$ cat src/rtl/sar_adc_seq.sv
// sar_adc_seq: multi-channel SAR ADC sequencer with
// per-channel averaging and continuous scan mode.
module sar_adc_seq #(
    parameter int ADC_WIDTH = 8,
    parameter int CH_NUM    = 4,
    parameter int AVG_LOG2  = 0,
    localparam int CW = (CH_NUM > 1) ? $clog2(CH_NUM) : 1
) (
    input  logic                 clk,
    input  logic                 rst_n,
    input  logic                 start,
    input  logic                 cont,
    input  logic [CH_NUM-1:0]    ch_mask,
    input  logic                 cmp,
    output logic [ADC_WIDTH-1:0] DACF,
    output logic [CW-1:0]        ch_sel,
    output logic                 smp,
    output logic                 busy,
    output logic                 den,
    output logic                 eoc,
    output logic [ADC_WIDTH-1:0] Dout,
    output logic [CW-1:0]        Dch
);

    localparam int BW = $clog2(ADC_WIDTH);
    localparam int AW = ADC_WIDTH + AVG_LOG2;
    localparam int NW = AVG_LOG2 + 1;
    localparam logic [NW-1:0] AVG_LAST = NW'((1 << AVG_LOG2) - 1);

    localparam logic [1:0] IDLE   = 2'd0;
    localparam logic [1:0] SAMPLE = 2'd1;
    localparam logic [1:0] CONV   = 2'd2;
    localparam logic [1:0] OUT    = 2'd3;

    logic [1:0]           state;
    logic [ADC_WIDTH-1:0] sar;
    logic [ADC_WIDTH-1:0] trial;
    logic [ADC_WIDTH-1:0] sar_nxt;
    logic [BW-1:0]        bit_idx;
    logic [AW-1:0]        acc;
    logic [AW-1:0]        acc_sum;
    logic [NW-1:0]        avg_cnt;
    logic [CH_NUM-1:0]    mask_q;
    logic [CW-1:0]        first_ch;
    logic [CW-1:0]        next_ch;
    logic                 has_next;
    logic                 any_req;

    assign trial   = sar | (ADC_WIDTH'(1) << bit_idx);
    assign sar_nxt = cmp ? trial : sar;
    assign acc_sum = acc + AW'(sar_nxt);
    assign any_req = |ch_mask;

    // lowest enabled channel of the live mask, used at scan start
    always_comb begin
        first_ch = '0;
        for (int i = CH_NUM - 1; i >= 0; i--) begin
            if (ch_mask[i]) first_ch = CW'(i);
        end
    end

    always_comb begin
        next_ch  = '0;
        has_next = 1'b0;
        for (int i = CH_NUM - 1; i >= 0; i--) begin
            if (mask_q[i] && (i > int'(ch_sel))) begin
                next_ch  = CW'(i);
                has_next = 1'b1;
            end
        end
    end

    assign DACF = (state == CONV) ? trial : '0;
    assign smp  = (state == SAMPLE);
    assign busy = (state != IDLE);
    assign den  = (state == OUT);
    assign eoc  = den && !has_next;

    always_ff @(posedge clk or negedge rst_n) begin
        if (!rst_n) begin
            state   <= IDLE;
            sar     <= '0;
            bit_idx <= '0;
            acc     <= '0;
            avg_cnt <= '0;
            mask_q  <= '0;
            ch_sel  <= '0;
            Dout    <= '0;
            Dch     <= '0;
        end else begin
            unique case (state)
                IDLE: begin
                    if (start && any_req) begin
                        mask_q  <= ch_mask;
                        ch_sel  <= first_ch;
                        acc     <= '0;
                        avg_cnt <= '0;
                        state   <= SAMPLE;
                    end
                end
                SAMPLE: begin
                    sar     <= '0;
                    bit_idx <= BW'(ADC_WIDTH - 1);
                    state   <= CONV;
                end
                CONV: begin
                    sar <= sar_nxt;
                    if (bit_idx == '0) begin
                        acc <= acc_sum;
                        if (avg_cnt == AVG_LAST) begin
                            Dout  <= acc_sum[AVG_LOG2 +: ADC_WIDTH];
                            Dch   <= ch_sel;
                            state <= OUT;
                        end else begin
                            avg_cnt <= avg_cnt + NW'(1);
                            state   <= SAMPLE;
                        end
                    end else begin
                        bit_idx <= bit_idx - BW'(1);
                    end
                end
                OUT: begin
                    acc     <= '0;
                    avg_cnt <= '0;
                    if (has_next) begin
                        ch_sel <= next_ch;
                        state  <= SAMPLE;
                    end else if (cont && any_req) begin
                        mask_q <= ch_mask;
                        ch_sel <= first_ch;
                        state  <= SAMPLE;
                    end else begin
                        state <= IDLE;
                    end
                end
                default: state <= IDLE;
            endcase
        end
    end

endmodule

$ cat config.mk
export PLATFORM = asap7
export DESIGN_NAME = sar_adc_seq
export DESIGN_NICKNAME = d
export VERILOG_FILES = /design/src/rtl/sar_adc_seq.sv
export SDC_FILE = /design/constraint.sdc
export NUM_CORES = 1
export LEC_CHECK = 0
export ABC_CLOCK_PERIOD_IN_PS = 520
export BUFFER_PORTS_ARGS = -buffer_cell BUFx2_ASAP7_75t_R
export CAP_MARGIN = 20
export CORE_MARGIN = 2
export CORE_UTILIZATION = 63
export CORNER = TC
export CTS_CLUSTER_DIAMETER = 8
export CTS_CLUSTER_SIZE = 28
export DETAILED_ROUTE_END_ITERATION = 10
export PLACE_DENSITY = 0.95
export RECOVER_POWER = 50
export SYNTH_ARGS = -nofsm -noshare
export SYNTH_HDL_FRONTEND = slang
export SYNTH_SLANG_ARGS = --single-unit
$ cat constraint.sdc
# times in ps, capacitances in fF
create_clock -name clk -period 520 [get_ports clk]
set_input_delay 104 -clock clk [delete_from_list [all_inputs] [get_ports clk]]
set_output_delay 104 -clock clk [all_outputs]
set_load 5 [all_outputs]
$ cat asap7_excerpts/config.mk
# From asap7/config.mk (excerpt)
# A value set with ?= is a default, which the design's own settings replace.
export DONT_USE_CELLS          = *x1p*_ASAP7* *xp*_ASAP7*
export DONT_USE_CELLS          += SDF* ICG*
export IO_PLACER_H             ?= M4
export IO_PLACER_V             ?= M5
export MIN_ROUTING_LAYER       ?= M2
export MIN_CLK_ROUTING_LAYER   ?= M4
export MAX_ROUTING_LAYER       ?= M7
$ cat asap7_excerpts/tech.lef
# From asap7/lef/asap7_tech_1x_201209.lef (excerpt)
LAYER M1
  TYPE ROUTING ;
  DIRECTION VERTICAL ;
  PITCH 0.036 ;
  WIDTH 0.018 ;
END M1
LAYER M2
  TYPE ROUTING ;
  DIRECTION HORIZONTAL ;
  WIDTH 0.018 ;
  PITCH 0.045 0.036 ;
END M2
LAYER M3
  TYPE ROUTING ;
  DIRECTION VERTICAL ;
  PITCH 0.036 ;
  WIDTH 0.018 ;
END M3
LAYER M4
  TYPE ROUTING ;
  DIRECTION HORIZONTAL ;
  PITCH 0.048 ;
  WIDTH 0.024 ;
END M4
LAYER M5
  TYPE ROUTING ;
  DIRECTION VERTICAL ;
  PITCH 0.048 ;
  WIDTH 0.024 ;
END M5
LAYER M6
  TYPE ROUTING ;
  DIRECTION HORIZONTAL ;
  PITCH 0.064 ;
  WIDTH 0.032 ;
END M6
LAYER M7
  TYPE ROUTING ;
  DIRECTION VERTICAL ;
  PITCH 0.064 ;
  WIDTH 0.032 ;
  TYPE ROUTING ;
  DIRECTION VERTICAL ;
END M7
# From asap7/lef/asap7sc7p5t_28_R_1x_220121a.lef (excerpt)
SITE asap7sc7p5t
  CLASS CORE ;
  SIZE 0.054 BY 0.270 ;
END asap7sc7p5t
$ cat asap7_excerpts/setRC.tcl
# From asap7/setRC.tcl (excerpt)
# Resistance in kohm and capacitance in fF, per um of wire. Final timing uses extracted values instead.
set_layer_rc -layer M2 -resistance 4.62311E-02 -capacitance 1.84542E-01
set_layer_rc -layer M3 -resistance 3.63251E-02 -capacitance 1.53955E-01
set_layer_rc -layer M4 -resistance 2.03083E-02 -capacitance 1.89434E-01
set_layer_rc -layer M5 -resistance 1.93005E-02 -capacitance 1.71593E-01
set_layer_rc -layer M6 -resistance 1.18619E-02 -capacitance 1.76146E-01
set_layer_rc -layer M7 -resistance 1.25311E-02 -capacitance 1.47030E-01
set_wire_rc -signal -resistance 3.23151E-02 -capacitance 1.73323E-01
set_wire_rc -clock -resistance 5.13971E-02 -capacitance 1.44549E-01
$ cat asap7_excerpts/cells.lib
/* An excerpt, not the whole library; the values are those that the flow read. Cells: for some kinds
   of gate, the type with the most total area after synthesis of the first run. It also covers part
   of the worst setup path after layout of the first run. Delay tables are given for some arcs of
   that path, cut to the rows and columns near its slews and loads. All files have the units and
   conditions of the first. Other cells, attributes and tables are omitted. */
/* asap7/lib/NLDM/asap7sc7p5t_AO_RVT_TT_nldm_211120.lib.gz */
library (asap7sc7p5t_AO_RVT_TT_nldm_211120) {
  delay_model : table_lookup;
  capacitive_load_unit (1,ff);
  leakage_power_unit : "1pW";
  time_unit : "1ps";
  voltage_unit : "1V";
  nom_temperature : 25;
  nom_voltage : 0.7;
  operating_conditions (PVT_0P7V_25C) {
    process : 1;
    temperature : 25;
    voltage : 0.7;
  }
  cell (AO21x1_ASAP7_75t_R) {
    area : 0.08748;
    leakage_power () {
      value : 121.333;
    }
    pin (Y) {
      direction : output;
      function : "(A1 * A2) + (B)";
    }
    pin (A1) {
      direction : input;
      capacitance : 0.556025;
    }
    pin (A2) {
      direction : input;
      capacitance : 0.57002;
    }
    pin (B) {
      direction : input;
      capacitance : 0.570737;
    }
  }
}
/* asap7/lib/NLDM/asap7sc7p5t_INVBUF_RVT_TT_nldm_220122.lib.gz */
library (asap7sc7p5t_INVBUF_RVT_TT_nldm_211120) {
  lu_table_template (delay_template_7x7_x1) {
    variable_1 : input_net_transition;
    variable_2 : total_output_net_capacitance;
  }
  cell (BUFx2_ASAP7_75t_R) {
    area : 0.0729;
    pin (Y) {
      direction : output;
      function : "A";
      timing () {
        related_pin : "A";
        timing_sense : positive_unate;
        timing_type : combinational;
        cell_fall (delay_template_7x7_x1) {
          index_1 ("10, 20, 40, 80");
          index_2 ("1.44, 2.88, 5.76");
          values ( \
            "20.1543, 23.2247, 28.4881", \
            "23.8343, 26.8191, 32.0155", \
            "30.2713, 33.4216, 38.7057", \
            "39.1506, 42.5447, 48.1008" \
          );
        }
      }
    }
    pin (A) {
      direction : input;
      capacitance : 0.534279;
    }
  }
  cell (INVx1_ASAP7_75t_R) {
    area : 0.04374;
    leakage_power () {
      value : 51.1588;
    }
    pin (Y) {
      direction : output;
      function : "!A";
      timing () {
        related_pin : "A";
        timing_sense : negative_unate;
        timing_type : combinational;
        cell_fall (delay_template_7x7_x1) {
          index_1 ("40, 80, 160");
          index_2 ("1.44, 2.88, 5.76");
          values ( \
            "17.8226, 24.5832, 35.049", \
            "23.7179, 33.1966, 47.1425", \
            "31.2389, 44.3655, 63.7283" \
          );
        }
      }
    }
    pin (A) {
      direction : input;
      capacitance : 0.619928;
    }
  }
}
/* asap7/lib/NLDM/asap7sc7p5t_OA_RVT_TT_nldm_211120.lib.gz */
library (asap7sc7p5t_OA_RVT_TT_nldm_211120) {
  cell (OA21x2_ASAP7_75t_R) {
    area : 0.10206;
    leakage_power () {
      value : 177.822;
    }
    pin (Y) {
      direction : output;
      function : "(A1 * B) + (A2 * B)";
    }
    pin (A1) {
      direction : input;
      capacitance : 0.554684;
    }
    pin (A2) {
      direction : input;
      capacitance : 0.584891;
    }
    pin (B) {
      direction : input;
      capacitance : 0.572654;
    }
  }
}
/* asap7/lib/NLDM/asap7sc7p5t_SEQ_RVT_TT_nldm_220123.lib */
library (asap7sc7p5t_SEQ_RVT_TT_nldm_220123) {
  lu_table_template (delay_template_7x7) {
    variable_1 : input_net_transition;
    variable_2 : total_output_net_capacitance;
  }
  cell (DFFASRHQNx1_ASAP7_75t_R) {
    area : 0.37908;
    leakage_power () {
      value : 288.555;
    }
    pin (QN) {
      direction : output;
      function : "IQN";
      timing () {
        related_pin : "CLK";
        timing_sense : non_unate;
        timing_type : rising_edge;
        cell_rise (delay_template_7x7) {
          index_1 ("10, 20, 40");
          index_2 ("5.76, 11.52");
          values ( \
            "80.8384, 105.117", \
            "84.197, 108.496", \
            "89.7751, 114.05" \
          );
        }
      }
    }
    pin (CLK) {
      direction : input;
      capacitance : 0.462899;
    }
    pin (D) {
      direction : input;
      capacitance : 0.561679;
    }
    pin (RESETN) {
      direction : input;
      capacitance : 0.73979;
    }
    pin (SETN) {
      direction : input;
      capacitance : 1.07945;
    }
    ff (IQN,IQNN) {
      clear : "!SETN";
      clocked_on : "CLK";
      next_state : "!D";
      preset : "!RESETN";
    }
  }
}
/* asap7/lib/NLDM/asap7sc7p5t_SIMPLE_RVT_TT_nldm_211120.lib.gz */
library (asap7sc7p5t_SIMPLE_RVT_TT_nldm_211120) {
  lu_table_template (delay_template_7x7_x1) {
    variable_1 : input_net_transition;
    variable_2 : total_output_net_capacitance;
  }
  cell (NAND2x1_ASAP7_75t_R) {
    area : 0.08748;
    leakage_power () {
      value : 91.2355;
    }
    pin (Y) {
      direction : output;
      function : "(!A) + (!B)";
      timing () {
        related_pin : "B";
        timing_sense : negative_unate;
        timing_type : combinational;
        cell_rise (delay_template_7x7_x1) {
          index_1 ("40, 80, 160");
          index_2 ("5.76, 11.52");
          values ( \
            "41.8162, 64.6018", \
            "55.8825, 79.3889", \
            "77.1194, 108.249" \
          );
        }
      }
    }
    pin (A) {
      direction : input;
      capacitance : 0.990183;
    }
    pin (B) {
      direction : input;
      capacitance : 0.990331;
    }
  }
  cell (NOR2x1_ASAP7_75t_R) {
    area : 0.08748;
    pin (Y) {
      direction : output;
      function : "(!A * !B)";
      timing () {
        related_pin : "A";
        timing_sense : negative_unate;
        timing_type : combinational;
        cell_fall (delay_template_7x7_x1) {
          index_1 ("40, 80, 160");
          index_2 ("0.72, 1.44, 2.88");
          values ( \
            "18.1092, 21.9899, 28.065", \
            "24.4864, 29.4085, 37.7984", \
            "33.0952, 39.8485, 51.2644" \
          );
        }
      }
    }
    pin (A) {
      direction : input;
      capacitance : 1.00136;
    }
    pin (B) {
      direction : input;
      capacitance : 1.01718;
    }
  }
}
## The excerpt's cells in the synthesized netlist of the first run

Instances and area:

| library cell | count | area (um^2) |
|---|---|---|
| DFFASRHQNx1 | 36 | 13.647 |
| OA21x2 | 19 | 1.939 |
| INVx1 | 38 | 1.662 |
| AO21x1 | 16 | 1.400 |
| NAND2x1 | 16 | 1.400 |
| NOR2x1 | 14 | 1.225 |
| BUFx2 | 2 | 0.146 |
| types not in the excerpt (33) | 112 | 13.414 |
| all cells | 253 | 34.832 |

## Slew, load and delay along the final worst setup path of the first run

Loads are pin plus wire capacitance. Wire resistance can move a delay away from a plain table lookup.

| start of the path | value |
|---|---|
| path kind | register -> output |
| launch clock arrival | 50.8 ps |

Arcs:

| library cell | pins | transitions | input wire delay (ps) | input slew (ps) | load capacitance (fF) | arc delay (ps) | output arrival (ps) |
|---|---|---|---|---|---|---|---|
| DFFASRHQNx1 | CLK -> QN | rise -> rise | 0.0 | 31.9 | 7.31 | 93.8 | 144.7 |
| INVx1 | A -> Y | rise -> fall | 0.3 | 78.5 | 3.86 | 37.4 | 182.4 |
| NAND2x1 | B -> Y | fall -> rise | 0.2 | 45.1 | 9.76 | 59.1 | 241.7 |
| NOR2x1 | A -> Y | rise -> fall | 0.8 | 103.0 | 1.07 | 29.6 | 272.1 |
| BUFx2 | A -> Y | fall -> fall | 0.1 | 30.0 | 5.27 | 34.1 | 306.3 |

| at the end point | value |
|---|---|
| data arrival time | 307.0 ps |
| required time | 416.0 ps |
| setup slack | 109.0 ps |

==> run_results.csv, run 1 <==
group,metric,value,unit
yosys,yosys.cell_count.top_type,"INVx1_ASAP7_75t_R",
yosys,post_synth_main_area_contributors,"DFFASRHQNx1_ASAP7_75t_R 39%, OA21x2_ASAP7_75t_R 5.6%, INVx1_ASAP7_75t_R 4.8%",
critical_path,worstReg2RegStart,"bit_idx[0]",
detailed_routing,wl_m4,70,um
floorplanning,die_area,131,um2
grt,grt_pass1_wl,1050,um
cts,post-cts-setup-buffer-count,0,
timing,report.final.slew_viol_count,0,
hold_path,hold_start,"Dout[4]",
yosys,synth_top_cell_area_share,0.392,
yosys,post_synth_inst_count,253,
yosys,synth_async_sr_flop_share,1.00,
cts,clk_pin_slew,32,ps
detailed_routing,number_of_design_rule_violations_left_by_the_first_detailed_router_iteration,67,
grt,first_global_vias,2190,
detailed_routing,finalWirelength,644,um
grt,grt_start_max_net_pins,37,
cts,cts_repair_resize_count,0,
critical_path,crit_start,"state[1]",
yosys,ys.warnings.count,1,
yosys,yosys.cell_types.count,40,
cts,holdBufCountCts,0,
yosys,synth-seq-area-share,0.392,
detailed_routing,drc_errors,0,
cts,root_buffer,"BUFx2_ASAP7_75t_R",
final_layout,drive_gt1_frac,0.334,
cts,clock_tree_from_tritoncts,"done",
pwr,power.combinational.fraction,0.566,
detailed_routing,route.detailed.vias_per_inst,6.63,
critical_path,crit_path_cell_trace,"INVx1 > NAND2x1 > NOR2x1 > BUFx2",
cts,htree_levels,2,
place,post-dp-hpwl,502,um
critical_path,criticalPathCategory,"register to output pin",
final_layout,layout-area-overhead-vs-synth,14.9,%
place,place.gp.congestion,0.542,
yosys,ys_top_cells_by_count,"38 x INVx1_ASAP7_75t_R, 36 x DFFASRHQNx1_ASAP7_75t_R, 19 x OA21x2_ASAP7_75t_R",
pwr,net_switching_power,211,uW
timing,report.final.setup_viol,0,
cts,clkSinkCount,36,
floorplanning,io_pins,33,
pwr,seq_power_share,0.334,
outcome,status,"completed",
critical_path,cp.buffers_inverters,2,
pwr,ir_drop,2.33,mV
place,io_buffer_count,32,
yosys,mappedNetlistArea,34.8,um2
floorplanning,initial_utilization,0.676,
place,place_worst_setup_slack,109,ps
pwr,pwr-share-clk,0.100,
critical_path,critical_path.max_stage_delay,94,ps
detailed_routing,route.detailed.wl_per_inst,1.73,um
critical_path,path_max_fanout,10,
critical_path,critical_path_required,416,ps
timing,totalNegativeSetupSlack,0,ps
cts,ctsLongestPathBuffers,2,
detailed_routing,ant_nets,0,
yosys,flip_flop_and_latch_count_after_synthesis,36,
cts,cts_inserted_buffers,5,
run,cap_viol_max_count,0,
grt,grt_remaining_overflow,0,
floorplanning,design.core.area,51.6,um2
detailed_routing,wl_m2,210,um
hold_path,holdCritPathClass,"register to register",
detailed_routing,dr_wl_m3,347,um
final_layout,antennaDiodeCount,0,
final_layout,final_nets,330,
timing,fin_crit_sh,0.790,
pwr,power.share.switching,0.460,
yosys,synthFlopType,"DFFASRHQNx1_ASAP7_75t_R",
detailed_routing,via_count,2466,
floorplanning,die-width,11.4,um
critical_path,worst_path_dominant_cell_family,"flip-flops",
yosys,synth_top_area_cell,"DFFASRHQNx1_ASAP7_75t_R",
timing,max_slew.worst_pin.slew,157,ps
floorplanning,fp.dieH,11.4,um
pwr,p_leak,29.2,nW
timing,skew_final,4.62,ps
pwr,power.density,11500,nW/um2
final_layout,filler_cell_count,266,
critical_path,critPathCaptureType,"output pin",
cts,clk_latency,52,ps
timing,unrepaired_setup_endpoints_after_global_routing,"false",
critical_path,crit_arrival,307,ps
timing,slew_headroom,0.511,
critical_path,crit_path_start_kind,"register",
detailed_routing,drtPass1Iterations,4,
timing,final-hold-violation-count,0,
timing,fin_ws,109,ps
floorplanning,row_count,26,
grt,gr-usage-all-layers,0.0589,
timing,timing.final.crit_period,411,ps
yosys,syn-mean-instance-area,0.138,um2
pwr,p_int,248,uW
critical_path,timing.critical_path.slowest_stage_cell,"DFFASRHQNx1_ASAP7_75t_R",
timing,max_freq,2430,MHz
## per-layer routing
metal,part of all wire,GRT usage
M4,0.11,0.0185
M2,0.33,0.126
M6,0,0
M7,0,0
M3,0.54,0.127
M5,0.025,0.0123
## cells in the final DEF (no fill, tap or decap), types with 4 or more instances in the layout
master and count:
NOR2x1_ASAP7_75t_R 14, XNOR2x2_ASAP7_75t_R 6, AO22x1_ASAP7_75t_R 7, AND2x2_ASAP7_75t_R 10
AO21x1_ASAP7_75t_R 16, OR2x2_ASAP7_75t_R 5, MAJx2_ASAP7_75t_R 6, AND3x1_ASAP7_75t_R 9
NAND2x1_ASAP7_75t_R 16, INVx1_ASAP7_75t_R 38, DFFASRHQNx1_ASAP7_75t_R 36, BUFx2_ASAP7_75t_R 38
TIEHIx1_ASAP7_75t_R 36, OR3x1_ASAP7_75t_R 10, OA21x2_ASAP7_75t_R 19, OA211x2_ASAP7_75t_R 4
AOI21x1_ASAP7_75t_R 4, OAI21x1_ASAP7_75t_R 11, XOR2x2_ASAP7_75t_R 4
## registers in the layout, summed over array words and instances, names as in the netlist
register,flops
Dch,2
Dout,8
acc,8
bit_idx,3
ch_sel,2
mask_q,3
sar,8
state,2
## area by class of cell
class	count	area (um2)	area share
tie cells	36	1.57	0.0393
well taps	52	1.52	0.0379
clock buffers	7	0.642	0.0160
flip-flops and latches	36	13.6	0.341
repair buffers	33	2.42	0.0605
multi-input cells	167	18.4	0.459
inverters	41	1.85	0.0462
## power by group through the flow
stage / sequential, mW / clock (mW) / combinational [mW]
after CTS: 0.153 / 0.0462 / 0.261
after global routing: 0.156 / 0.0492 / 0.271
after floorplan: 0.137 / 0 / 0.239
after detailed placement: 0.155 / 0 / 0.260
after global placement: 0.155 / 0 / 0.257
final: 0.153 / 0.0459 / 0.260
## cells by family (layout without fill, tap and decap cells)
logic type	after synthesis	in the layout	share of synthesized area
compound gates	73	73	0.246
other cells	1	36	0.00126
fa+ha+maj	7	7	0.0285
flops	36	36	0.392
simple gates	75	75	0.198
xor+xnor	12	12	0.0561
buf+inv	49	81	0.0791
## stage by stage
step	cells	cell area, um2	hold slack (ps)	total power, mW	utilization
6_report	372	40.0	55.6	0.459	0.777
5_1_grt	372	40.0	57.6	0.476	0.777
4_1_cts	372	40.0	56.1	0.460	0.777
3_5_place_dp	365	39.4	57.6	0.415	0.764
3_3_place_gp	365	39.4	56.9	0.411	0.764
2_1_floorplan	288	36.4	55.0	0.377	-
## worst paths after layout
| check | end | slack, ps | cells past startpoint |
|---|---|---|---|
| worst max-delay path | DACF[3] | 109 | 4 |
| worst min-delay path | Dout[4] | 56 | 1 |
| worst max register to register | Dout[6] | 130 | 9 |
| worst min register to register | Dout[4] | 56 | 1 |
| max in group asynchronous | acc[6] | 410 | 1 |
| min in group asynchronous | mask_q[3] | 77 | 1 |
Note: power is estimated with default switching activity, not from simulation.
==> run 2: changes to the inputs <==
ABC_CLOCK_PERIOD_IN_PS = 340   (was 520)
CORE_UTILIZATION = 53   (was 63)
PLACE_DENSITY = 0.88   (was 0.95)
clock period = 340 ps   (was 520 ps; I/O delays follow)
==> run_results.csv, run 2 (synthesis gave the netlist of run 1 again) <==
group,metric,value,unit
grt,grt_util_m2,0.113,
timing,max_freq,2970,MHz
place,io_buffer_count,32,
floorplanning,fp.dieH,12.1,um
timing,final-hold-violation-count,0,
timing,hold_slack,33.7,ps
cts,clk_pin_slew,38,ps
cts,clk_latency,55,ps
critical_path,crit_arrival,387,ps
timing,skew_final,6.50,ps
cts,cts_inserted_buffers,5,
critical_path,critPathCaptureType,"register",
pwr,power.density,17600,nW/um2
final_layout,layout-area-overhead-vs-synth,22.3,%
grt,grt_remaining_overflow,0,
critical_path,criticalPathCategory,"register to register",
detailed_routing,drc_errors,0,
critical_path,crit_path_cell_trace,"BUFx6f > NAND2x1 > OA31x2 > XNOR2x2 > OR2x2 > OA211x2 > OR4x1 > AO22x2",
timing,slew_headroom,0.511,
timing,unrepaired_setup_endpoints_after_global_routing,"true",
final_layout,layout_commonest_cell,"BUFx2_ASAP7_75t_R",
grt,gr-max-usage-layer,"M3",
place,post-dp-hpwl,527,um
timing,fin_ws,2.79,ps
grt,gr-usage-all-layers,0.0543,
place,place_worst_setup_slack,-15.5,ps
pwr,p_leak,33.2,nW
critical_path,critical_path_required,390,ps
cts,ctsLongestPathBuffers,2,
timing,timing.final.crit_period,337,ps
detailed_routing,finalWirelength,666,um
detailed_routing,route.detailed.vias_per_inst,6.52,
timing,fin_crit_sh,0.992,
cts,clkSinkCount,36,
final_layout,largest_registers,"Dout (8), acc (8), sar (8)",
critical_path,timing.critical_path.slowest_stage_cell,"DFFASRHQNx1_ASAP7_75t_R",
final_layout,layout_common_cells,"39 x BUFx2_ASAP7_75t_R, 36 x DFFASRHQNx1_ASAP7_75t_R, 36 x TIEHIx1_ASAP7_75t_R, 35 x INVx1_ASAP7_75t_R",
final_layout,antennaDiodeCount,0,
place,place.gp.congestion,0.552,
detailed_routing,route.detailed.wl_per_inst,1.66,um
outcome,status,"completed",
cts,clock_tree_from_tritoncts,"done",
final_layout,footprint_of_the_multi_input_gates,18.6,um2
grt,grt.m3_usage,0.118,
critical_path,crit_path_start_kind,"register",
hold_path,holdCritPathClass,"input pin to async pin",
floorplanning,die-width,12.1,um
run,cap_viol_max_count,0,
pwr,ir_drop,3.62,mV
floorplanning,design.core.area,63.0,um2
grt,first_global_vias,2343,
timing,max_slew.worst_pin.slew,156,ps
critical_path,cp.buffers_inverters,1,
critical_path,critical_path.max_stage_delay,72,ps
grt,grt_start_max_net_pins,37,
final_layout,filler_cell_count,314,
critical_path,path_max_fanout,10,
floorplanning,io_pins,33,
timing,report.final.setup_viol,0,
final_layout,final_nets,352,
detailed_routing,drtPass1Iterations,4,
critical_path,worst_path_dominant_cell_family,"compound AO/OA/AOI/OAI gates",
grt,gr_util_m4,0.0207,
detailed_routing,ant_nets,0,
final_layout,drive_gt1_frac,0.394,
detailed_routing,via_count,2613,
grt,grt_pass1_wl,1090,um
detailed_routing,number_of_design_rule_violations_left_by_the_first_detailed_router_iteration,60,
floorplanning,initial_utilization,0.553,
timing,report.final.slew_viol_count,0,
cts,htree_levels,2,
final_layout,seq_area,13.6,um2
floorplanning,row_count,29,
cts,root_buffer,"BUFx2_ASAP7_75t_R",
floorplanning,die_area,147,um2
-- run 2: cell types whose count changed in the layout (fill, tap and decap cells not counted), sizes merged --
| cell | change |
|---|---|
| INV | +1 |
| BUF | +22 |
-- run 2: area by class of cell --
class                           count  area share
Multi-Input combinational cell    167       0.436
Sequential cell                    36       0.320
Timing Repair Buffer               55       0.106
Inverter                           41      0.0452
Tap cell                           58      0.0397
Tie cell                           36      0.0370
Clock buffer                        7      0.0144
Clock inverter                      1     0.00205
-- run 2: power by group --
| group | switching (mW) | internal (mW) |
|---|---|---|
| sequential | 0.0397 | 0.175 |
| combinational | 0.256 | 0.209 |
| clock | 0.0434 | 0.0290 |
-- run 2: worst reg2reg max path: stages, from the launching register on --
cell and delay (ps):
DFFASRHQNx1_ASAP7_75t_R 72, BUFx6f_ASAP7_75t_R 29, NAND2x1_ASAP7_75t_R 23, OA31x2_ASAP7_75t_R 37
XNOR2x2_ASAP7_75t_R 44, OR2x2_ASAP7_75t_R 30, OA211x2_ASAP7_75t_R 33, OR4x1_ASAP7_75t_R 38
AO22x2_ASAP7_75t_R 27
-- run 2: layer usage --
| metal | part of all wire | up-vias | wire length (um) |
|---|---|---|---|
| M2 | 0.34 | 1443 | 227 |
| M6 | 0 | 0 | 0 |
| M7 | 0 | - | 0 |
| M4 | 0.11 | 25 | 73 |
| M5 | 0.018 | 0 | 12 |
| M1 | - | 989 | - |
| M3 | 0.53 | 156 | 353 |
-- run 2: worst paths after layout --
| kind | cells past startpoint | end | from | slack, ps |
|---|---|---|---|---|
| worst max-delay path | 8 | acc[5] | bit_idx[0] | 3 |
| worst min-delay path | 1 | mask_q[3] | rst_n | 34 |
| worst max register to register | 8 | acc[5] | bit_idx[0] | 3 |
| worst min register to register | 1 | Dout[3] | Dout[3] | 55 |
| max in group asynchronous | 1 | acc[5] | rst_n | 268 |
| min in group clk | 2 | mask_q[2] | ch_mask[2] | 35 |
-- run 2: repair_timing --
item,4_1_cts,5_1_grt
hold endpoints to repair,0,0
gates resized for setup,0,8
endpoints found under the setup margin,8,8
setup buffers,2,6
hold buffers,0,0
pin swaps,0,8
gates cloned,0,1
-- run 2: through the flow --
stage | util | cell area (um2) | setup TNS (ps) | total power, mW | instances
2_1_floorplan | - | 36.4 | -6.82 | 0.576 | 288
3_3_place_gp | 0.648 | 40.8 | -14.6 | 0.652 | 384
3_5_place_dp | 0.648 | 40.8 | -21.7 | 0.656 | 384
4_1_cts | 0.662 | 41.7 | 0 | 0.732 | 394
5_1_grt | 0.676 | 42.6 | -8.11 | 0.780 | 401
6_report | 0.676 | 42.6 | 0 | 0.751 | 401
==> run 3: changes to the inputs <==
ABC_CLOCK_PERIOD_IN_PS = 351   (was 340)
CORE_UTILIZATION = 59   (was 53)
PLACE_DENSITY = 0.78   (was 0.88)
clock period = 351 ps   (was 340 ps; I/O delays follow)
==> run_results.csv, run 3 (synthesis gave the netlist of run 1 again) <==
group,metric,value,unit
outcome,status,"completed",
timing,unrepaired_setup_endpoints_after_global_routing,"false",
pwr,p_int,390,uW
timing,hold_slack,34.3,ps
detailed_routing,via_count,2572,
pwr,seq_power_share,0.288,
detailed_routing,drc_errors,0,
critical_path,criticalPathCategory,"register to register",
final_layout,layout_common_cells,"39 x BUFx2_ASAP7_75t_R, 37 x INVx1_ASAP7_75t_R, 36 x DFFASRHQNx1_ASAP7_75t_R, 36 x TIEHIx1_ASAP7_75t_R, 19 x OA21x2_ASAP7_75t_R",
cts,htree_levels,2,
detailed_routing,route.detailed.wl_per_inst,1.74,um
detailed_routing,ant_nets,0,
final_layout,largest_registers,"Dout (8), acc (8), sar (8)",
place,post-dp-hpwl,534,um
grt,grt_pass1_wl,1130,um
final_layout,layout-area-overhead-vs-synth,19.8,%
timing,fin_ws,9.66,ps
critical_path,r2r_end,"acc[5]",
grt,grt_start_max_net_pins,37,
timing,fin_crit_sh,0.972,
grt,gr-usage-all-layers,0.0628,
pwr,power.share.switching,0.455,
final_layout,drive_gt1_frac,0.373,
timing,report.final.slew_viol_count,0,
pwr,net_switching_power,325,uW
floorplanning,die-width,11.7,um
detailed_routing,route.detailed.vias_per_inst,6.56,
floorplanning,initial_utilization,0.628,
timing,skew_final,5.38,ps
grt,grt_remaining_overflow,0,
detailed_routing,finalWirelength,681,um
cts,root_buffer,"BUFx2_ASAP7_75t_R",
floorplanning,io_pins,33,
hold_path,timing.hold.worst_endpoint,"mask_q[1]",
grt,first_global_vias,2388,
critical_path,worstReg2RegStart,"bit_idx[2]",
hold_path,worst_hold_stages,2,
cts,clock_tree_from_tritoncts,"done",
final_layout,filler_cell_count,315,
timing,report.final.setup_viol,0,
final_layout,layout_commonest_cell,"BUFx2_ASAP7_75t_R",
critical_path,path_max_fanout,4,
critical_path,critPathCaptureType,"register",
floorplanning,design.core.area,55.5,um2
critical_path,timing.reg2reg.worst_path_depth,9,
hold_path,holdCritPathClass,"input pin to register",
cts,cts_inserted_buffers,5,
floorplanning,row_count,27,
place,place.gp.congestion,0.562,
cts,ctsLongestPathBuffers,2,
final_layout,final_util,0.752,
pwr,pwr-share-clk,0.103,
detailed_routing,drtPass1Iterations,3,
critical_path,critical_path_required,405,ps
critical_path,r2r_slack,10,ps
run,cap_viol_max_count,0,
pwr,p_leak,31.8,nW
place,place_worst_setup_slack,-5.55,ps
final_layout,final_nets,347,
floorplanning,die_area,136,um2
critical_path,crit_arrival,395,ps
hold_path,hold_start,"ch_mask[1]",
cts,clkSinkCount,36,
cts,clk_pin_slew,36,ps
pwr,power.density,17200,nW/um2
final_layout,antennaDiodeCount,0,
floorplanning,fp.dieH,11.7,um
pwr,ir_drop,3.54,mV
place,io_buffer_count,32,
pwr,power.combinational.fraction,0.609,
timing,final-hold-violation-count,0,
timing,max_slew.worst_pin.slew,164,ps
cts,clk_latency,55,ps
detailed_routing,number_of_design_rule_violations_left_by_the_first_detailed_router_iteration,76,
cts,holdBufCountCts,0,
timing,max_freq,2930,MHz
timing,slew_headroom,0.487,
timing,timing.final.crit_period,341,ps
critical_path,crit_path_start_kind,"register",
-- run 3: cell count changes in the layout (fill, tap and decap cells not counted) --
cell,delta
BUFx10_ASAP7_75t_R,+1
BUFx3_ASAP7_75t_R,-4
NAND2x1_ASAP7_75t_R,+2
BUFx8_ASAP7_75t_R,-1
INVx1_ASAP7_75t_R,+2
OR2x4_ASAP7_75t_R,+1
INVx3_ASAP7_75t_R,+1
INVx4_ASAP7_75t_R,-1
INVx2_ASAP7_75t_R,-1
OR2x6_ASAP7_75t_R,-1
BUFx6f_ASAP7_75t_R,-2
NAND2x2_ASAP7_75t_R,-2
-- run 3: worst max-delay path by stage --
stage | depth (start not counted) | start | end | slack (ps)
finish | 9 | bit_idx[2] | acc[5] | 10
CTS | 10 | bit_idx[1] | Dout[6] | 6
global route | 10 | bit_idx[2] | Dout[6] | 3
global placement | 10 | cmp | Dout[6] | -3
detailed placement | 10 | cmp | Dout[6] | -6
floorplan | 10 | cmp | Dout[6] | 1
-- run 3: final cells by class --
| class | instances | area (um2) | area share |
|---|---|---|---|
| inverters | 41 | 1.87 | 0.0447 |
| flip-flops and latches | 36 | 13.6 | 0.327 |
| repair buffers | 50 | 3.94 | 0.0944 |
| clock buffers | 6 | 0.569 | 0.0136 |
| clock inverters | 2 | 0.160 | 0.00384 |
| multi-input cells | 167 | 18.4 | 0.441 |
| well taps | 54 | 1.57 | 0.0377 |
| tie cells | 36 | 1.57 | 0.0377 |
-- run 3: stage by stage --
| step | TNS [ps] | total power, mW | cell area, um2 | cells |
|---|---|---|---|---|
| global route | 0 | 0.742 | 41.7 | 392 |
| global placement | -3.24 | 0.630 | 40.5 | 379 |
| finish | 0 | 0.715 | 41.7 | 392 |
| detailed placement | -5.55 | 0.633 | 40.5 | 379 |
| CTS | 0 | 0.717 | 41.6 | 390 |
| floorplan | 0 | 0.558 | 36.4 | 288 |
-- run 3: power groups by stage --
stage / sequential, mW / clock [mW] / combinational (mW)
global route: 0.210 / 0.0774 / 0.455
detailed placement: 0.219 / 0 / 0.414
floorplan: 0.204 / 0 / 0.354
finish: 0.206 / 0.0735 / 0.436
CTS: 0.207 / 0.0737 / 0.436
global placement: 0.219 / 0 / 0.411
-- run 3: what timing repair did --
| item | 4_1_cts | 5_1_grt |
|---|---|---|
| setup endpoints to repair | 9 | 2 |
| pin swaps | 0 | 4 |
| resized for setup | 0 | 1 |
| setup buffers | 3 | 2 |
-- run 3: critical path, cell delays in order, from the launching register on --
cell                     delay, ps
DFFASRHQNx1_ASAP7_75t_R         76
BUFx3_ASAP7_75t_R               27
NAND2x1_ASAP7_75t_R             17
BUFx3_ASAP7_75t_R               22
OA21x2_ASAP7_75t_R              27
XNOR2x2_ASAP7_75t_R             42
OR2x2_ASAP7_75t_R               30
OA211x2_ASAP7_75t_R             33
OR4x1_ASAP7_75t_R               40
AO22x2_ASAP7_75t_R              28
-- run 3: layer usage --
| layer | part of all wire | wire length [um] | up-vias | GRT usage |
|---|---|---|---|---|
| M5 | 0.019 | 13 | 0 | 0.0133 |
| M1 | - | - | 979 | - |
| M4 | 0.11 | 76 | 26 | 0.0244 |
| M7 | 0 | 0 | - | 0 |
| M6 | 0 | 0 | 0 | 0 |
| M3 | 0.51 | 347 | 140 | 0.127 |
| M2 | 0.36 | 243 | 1427 | 0.139 |
